<file path="src/rtl/pixel_replicator.sv">
// Nearest-neighbour replicator: buffers one source row and replays it SCALE times, each pixel
// held SCALE cycles, with a one-cycle gap per replayed row. Optional macro: ROW_PINGPONG_EN.
module pixel_replicator #(
  parameter int unsigned IMG_W = 128,
  parameter int unsigned IMG_H = 72,
  parameter int unsigned SCALE = 3
) (
  input  logic        clk,
  input  logic        rst_n,
  input  logic [23:0] s_pixel,
  input  logic        s_valid,
  output logic        s_ready,
  output logic [23:0] m_pixel,
  output logic        m_valid,
  output logic        frame_done
);

  localparam int unsigned ColW = (IMG_W > 1) ? $clog2(IMG_W) : 1;
  localparam int unsigned RepW = (SCALE > 1) ? $clog2(SCALE) : 1;
  localparam int unsigned RowW = (IMG_H > 1) ? $clog2(IMG_H) : 1;
  localparam logic [ColW-1:0] ColLast = ColW'(IMG_W - 1);
  localparam logic [RepW-1:0] RepLast = RepW'(SCALE - 1);
  localparam logic [RowW-1:0] RowLast = RowW'(IMG_H - 1);

  typedef enum logic [1:0] {StFill, StEmit, StGap} state_e;

  state_e          state_q, state_d;
  logic [ColW-1:0] col_q, col_d;
  logic [ColW-1:0] wcol_q, wcol_d;
  logic [RepW-1:0] rep_h_q, rep_h_d;
  logic [RepW-1:0] rep_v_q, rep_v_d;
  logic [RowW-1:0] row_q, row_d;
  logic            row_done;

  logic            wr_en, wr_last;
  logic            cur_ready, nxt_ready;
  logic [23:0]     rd_pixel;
  logic            s_ready_d, m_valid_d, frame_done_d;
  logic [23:0]     m_pixel_d;

  assign wr_en   = s_valid && s_ready;
  assign wr_last = wr_en && (wcol_q == ColLast);

  always_comb begin
    wcol_d = wcol_q;
    if (wr_en) begin
      wcol_d = wr_last ? '0 : wcol_q + 1'b1;
    end
  end

`ifdef ROW_PINGPONG_EN
  // Two banks: one fills while the other replays; full flags hand a bank across.
  logic [23:0] mem [2][IMG_W];
  logic        fill_sel_q, fill_sel_d;
  logic        emit_sel_q, emit_sel_d;
  logic [1:0]  full_q, full_d;

  assign cur_ready = full_q[emit_sel_q] | (wr_last & (fill_sel_q == emit_sel_q));
  assign nxt_ready = full_q[~emit_sel_q] | (wr_last & (fill_sel_q != emit_sel_q));

  always_comb begin
    full_d     = full_q;
    fill_sel_d = fill_sel_q;
    emit_sel_d = emit_sel_q;
    if (row_done) begin
      full_d[emit_sel_q] = 1'b0;
      emit_sel_d         = ~emit_sel_q;
    end
    if (wr_last) begin
      full_d[fill_sel_q] = 1'b1;
      fill_sel_d         = ~fill_sel_q;
    end
  end

  assign s_ready_d = ~full_d[fill_sel_d];
  assign rd_pixel  = mem[emit_sel_d][col_d];

  always_ff @(posedge clk) begin
    if (wr_en) begin
      mem[fill_sel_q][wcol_q] <= s_pixel;
    end
  end

  always_ff @(posedge clk or negedge rst_n) begin
    if (!rst_n) begin
      fill_sel_q <= 1'b0;
      emit_sel_q <= 1'b0;
      full_q     <= '0;
    end else begin
      fill_sel_q <= fill_sel_d;
      emit_sel_q <= emit_sel_d;
      full_q     <= full_d;
    end
  end
`else
  logic [23:0] mem [IMG_W];

  assign cur_ready = wr_last;
  assign nxt_ready = 1'b0;
  assign s_ready_d = (state_d == StFill);
  assign rd_pixel  = mem[col_d];

  always_ff @(posedge clk) begin
    if (wr_en) begin
      mem[wcol_q] <= s_pixel;
    end
  end
`endif

  // State and counter registers.
  always_ff @(posedge clk or negedge rst_n) begin
    if (!rst_n) begin
      state_q <= StFill;
      col_q   <= '0;
      wcol_q  <= '0;
      rep_h_q <= '0;
      rep_v_q <= '0;
      row_q   <= '0;
    end else begin
      state_q <= state_d;
      col_q   <= col_d;
      wcol_q  <= wcol_d;
      rep_h_q <= rep_h_d;
      rep_v_q <= rep_v_d;
      row_q   <= row_d;
    end
  end

  // Next-state and counter logic.
  always_comb begin
    state_d  = state_q;
    col_d    = col_q;
    rep_h_d  = rep_h_q;
    rep_v_d  = rep_v_q;
    row_d    = row_q;
    row_done = 1'b0;
    unique case (state_q)
      StFill: begin
        if (cur_ready) begin
          state_d = StEmit;
        end
      end
      StEmit: begin
        if (rep_h_q == RepLast) begin
          rep_h_d = '0;
          if (col_q == ColLast) begin
            col_d   = '0;
            state_d = StGap;
          end else begin
            col_d = col_q + 1'b1;
          end
        end else begin
          rep_h_d = rep_h_q + 1'b1;
        end
      end
      StGap: begin
        if (rep_v_q != RepLast) begin
          rep_v_d = rep_v_q + 1'b1;
          state_d = StEmit;
        end else begin
          rep_v_d  = '0;
          row_done = 1'b1;
          state_d  = nxt_ready ? StEmit : StFill;
          row_d    = (row_q == RowLast) ? '0 : row_q + 1'b1;
        end
      end
      default: state_d = StFill;
    endcase
  end

  // Outputs are registered from next-state values so they line up with state_q.
  always_comb begin
    m_valid_d    = (state_d == StEmit);
    m_pixel_d    = m_valid_d ? rd_pixel : '0;
    frame_done_d = row_done && (row_q == RowLast);
  end

  always_ff @(posedge clk or negedge rst_n) begin
    if (!rst_n) begin
      s_ready    <= 1'b0;
      m_valid    <= 1'b0;
      m_pixel    <= '0;
      frame_done <= 1'b0;
    end else begin
      s_ready    <= s_ready_d;
      m_valid    <= m_valid_d;
      m_pixel    <= m_pixel_d;
      frame_done <= frame_done_d;
    end
  end

endmodule

</file>
<file path="config.mk">
export PLATFORM = ihp-sg13g2
export DESIGN_NAME = pixel_replicator
export DESIGN_NICKNAME = d
export VERILOG_FILES = /design/src/rtl/pixel_replicator.sv
export SDC_FILE = /design/constraint.sdc
export NUM_CORES = 2
export LEC_CHECK = 0
export ABC_CLOCK_PERIOD_IN_PS = 4500
export BUFFER_PORTS_ARGS = -buffer_cell sg13g2_buf_4
export CORE_UTILIZATION = 40
export DETAILED_ROUTE_END_ITERATION = 12
export PLACE_DENSITY = 0.63
export SLEW_MARGIN = 10
export SYNTH_ARGS = -nofsm -noshare
export SYNTH_HDL_FRONTEND = slang
export SYNTH_SLANG_ARGS = --single-unit
</file>
<file path="constraint.sdc">
create_clock -name clk -period 4.5 [get_ports clk]
set_clock_uncertainty 0.05 [all_clocks]
set_input_delay 0.9 -clock clk [delete_from_list [all_inputs] [get_ports clk]]
set_output_delay 0.9 -clock clk [all_outputs]
set_load 0.01 [all_outputs]
</file>
==> reports/qor.csv <==
metric;value;unit
max incr delay on CP;0.53;ns
global route overflow;0;
Fin. Hold Viols;0;
register share of total power;0.586;
MaxCap Viol Count;0;
first drt pass iteration count;6;
GP Congestion;0.581;
vias per cell;6.79;
ys flop type;dfrbpq_1;
# rows;222;
share of cells above drive strength 1;0.0493;
cell count after synthesis;13400;
Sw Ratio;0.177;
Die Y-Extent;878;um
TNS Setup;0;ns
clk buf depth;4;
worst slew pin tran;1.14;ns
Area Growth Syn to Fin;16.9;%
die area;0.771;mm^2
Multi-input gate area;0.115;mm^2
gr usage total;0.137;
initial antenna violation count;21;
worst vdd ir;9.14;mV
worst path arrival time;4.57;ns
Lkg Pwr;25500;nW
Metal2 WL;377000;um
Slew Limit Fails;0;
Distinct cells, synth;38;
clock buffer count from CTS;460;
switching pwr;13.8;mW
clk root buf;buf_16;
core area;0.707;mm^2
Routed Antenna Nets;0;
critical path type;reg -> reg;
CTS tree;done;
CTS H-tree lvls;6;
CP delay by family, top;simple AND/OR/NAND/NOR gates;
most numerous cell on the critical path;buf_1;
DP Wirelength;672000;um
#FFs+latches synth;3125;
WL Metal3;404000;um
cts hold-fix bufs;0;
startpoint types;flip-flop;
clock-pin transition on the worst setup and hold timing paths;0.03;ns
global-route wire length before repair;1150000;um
Reg area;0.153;mm^2
combinational group share of total power;0.085;
crit end category;flip-flop;
TAP cells;0;
DR DRC count;0;
Finish-stage setup viols;0;
CP bufs+invs;4;
mapped cell area;0.284;mm^2
clk sink count;3125;
total internal power;64.0;mW
Tmin final;4.23;ns
average wire per standard cell;48.4;um
crit path max fanout;8;
Port Buffers;53;
worst skew pair latency;0.53;ns
Worst slew margin;0.545;
filler instances;39400;
Fmax;0.237;GHz
postcts setup bufs;0;
CP max stage cell;nor3_1;
routed via count;120000;
largest net degree at the start of global routing;17;
io pins;54;
Starting Density;0.402;
Final #Nets;17600;
die width;878;um
min-delay worst type;reg -> reg;
yosys synthesis warning count;1;
post-route clock period utilization;0.939;
Final Total Pwr;77.8;mW
Clk pwr share;0.329;
Resize count post-CTS;0;
drt total wl;856000;um
CP required;4.85;ns
DRT iter0 DRCs;9858;
DR WL Metal4;61200;um
Syn Area/Cell;21.2;um^2
number of global-route vias before repair;120000;
RSZ-0062 raised after global routing;false;
register area share after synthesis;0.538;
CP cell instances;nor2b_1, buf_1, a21oi_1, nor3_1, buf_1, buf_1, buf_1, a221oi_1, o21ai_1, nand4_1, a21oi_1, or4_1;
status;finished, violations left;
max-fanout violation count;7;
failing checks;fanout limit;
PwrDens;234;mW/mm^2
[flip-flops by register name (all words and copies together), names as in the netlist]
| name | count |
|---|---|
| col_q | 7 |
| frame_done | 1 |
| m_pixel | 24 |
| mem | 3072 |
| rep_h_q | 2 |
| rep_v_q | 2 |
| row_q | 7 |
| s_ready | 1 |
| state_q | 2 |
| wcol_q | 7 |
[cell usage in the layout (no fill, tap or decap), types with 82 or more instances in the layout]
cell / instances
and2_1: 216
nand4_1: 93
inv_1: 82
a22oi_1: 227
nor4_1: 141
buf_2: 233
buf_4: 92
nor2_1: 421
o21ai_1: 748
a21o_1: 157
tiehi: 3072
a221oi_1: 392
nand3_1: 407
mux2_1: 3660
nand2b_1: 119
buf_16: 517
nand2_1: 624
buf_1: 1918
a21oi_1: 638
dfrbpq_1: 3125
nor3_1: 448
[through the flow]
stage          area, um^2  hold slack [ns]  setup WS [ns]  utilization  instances
6_report           332000            0.227          0.273        0.470      17700
3_3_place_gp       309000            0.219          0.500        0.437      17100
3_5_place_dp       309000            0.224          0.433        0.437      17100
5_1_grt            332000            0.247          0.150        0.470      17700
2_1_floorplan      307000            0.210           2.13            -      16500
4_1_cts            332000            0.229          0.447        0.470      17700
[worst register-to-register path, stage delays in order, from the launching register on]
cell and delay (ns):
dfrbpq_1 0.25, nor2b_1 0.28, buf_1 0.23, a21oi_1 0.27, nor3_1 0.53, buf_1 0.46, buf_1 0.37, buf_1 0.30
a221oi_1 0.20, o21ai_1 0.13, nand4_1 0.35, a21oi_1 0.47, or4_1 0.21
[layout make-up]
| type | count | share of cell area |
|---|---|---|
| diodes | 20 | 0.000327 |
| multi-input cells | 8595 | 0.347 |
| inverters | 85 | 0.00142 |
| tie cells | 3072 | 0.0671 |
| clock inverters | 2 | 0.0000382 |
| clock buffers | 517 | 0.0705 |
| flip-flops and latches | 3125 | 0.460 |
| repair buffers | 2255 | 0.0531 |
[path summary, 6_finish.rpt]
kind	slack, ns	to	from	cells after the start
min	0.23	row_q[2]$_DFFE_PN0P_	row_q[2]$_DFFE_PN0P_	1
min in group asynchronous	0.66	col_q[3]$_DFF_PN0_	rst_n	1
min reg2reg	0.23	row_q[2]$_DFFE_PN0P_	row_q[2]$_DFFE_PN0P_	1
max in group asynchronous	2.77	m_pixel[19]$_DFF_PN0_	rst_n	4
max reg2reg	0.27	m_pixel[0]$_DFF_PN0_	state_q[0]$_DFF_PN0_	12
max	0.27	m_pixel[0]$_DFF_PN0_	state_q[0]$_DFF_PN0_	12
[routing by layer]
metal / up-vias / global-route usage / share of wire
Metal1: 56200 / - / -
Metal2: 57900 / 0.292 / 0.44
Metal3: 5450 / 0.237 / 0.47
Metal4: 424 / 0.0165 / 0.071
Metal5: - / 0.00679 / 0.016
[synth_stat cells, drive strengths merged (14+ instances only)]
master,count,share of area
a21o,157,0.0070
a21oi,638,0.020
a221oi,392,0.020
a22oi,227,0.0087
and2,216,0.0069
and3,14,0.00063
buf,1618,0.054
dfrbpq,3125,0.54
inv,85,0.0017
mux2,3660,0.23
mux4,71,0.0095
nand2,627,0.016
nand2b,121,0.0039
nand3,407,0.013
nand3b,16,0.00071
nand4,93,0.0036
nor2,423,0.011
nor2b,73,0.0023
nor3,449,0.014
nor4,145,0.0057
o21ai,748,0.024
or2,47,0.0015
or3,23,0.0010
or4,24,0.0012
xnor2,16,0.00082
[kinds of logic (layout without fill, tap and decap cells)]
group           Yosys count  count (layout)  share of synthesized area
simple gates           2684            2684                     0.0820
other cells               1            3092                  0.0000255
mux                    3731            3731                      0.243
flops                  3125            3125                      0.538
compound gates         2162            2162                     0.0799
buf+inv                1703            2859                     0.0561
xor+xnor                 18              18                   0.000918
[power by group through the flow]
stage,Clock [mW],Combinational [mW],Sequential [mW]
floorplan,0,4.78,45.2
global placement,0,6.34,45.8
detailed placement,0,6.42,45.9
CTS,25.4,6.49,45.5
global route,26.4,7.08,45.9
finish,25.6,6.62,45.6
Power figures use the tool's default switching activity.
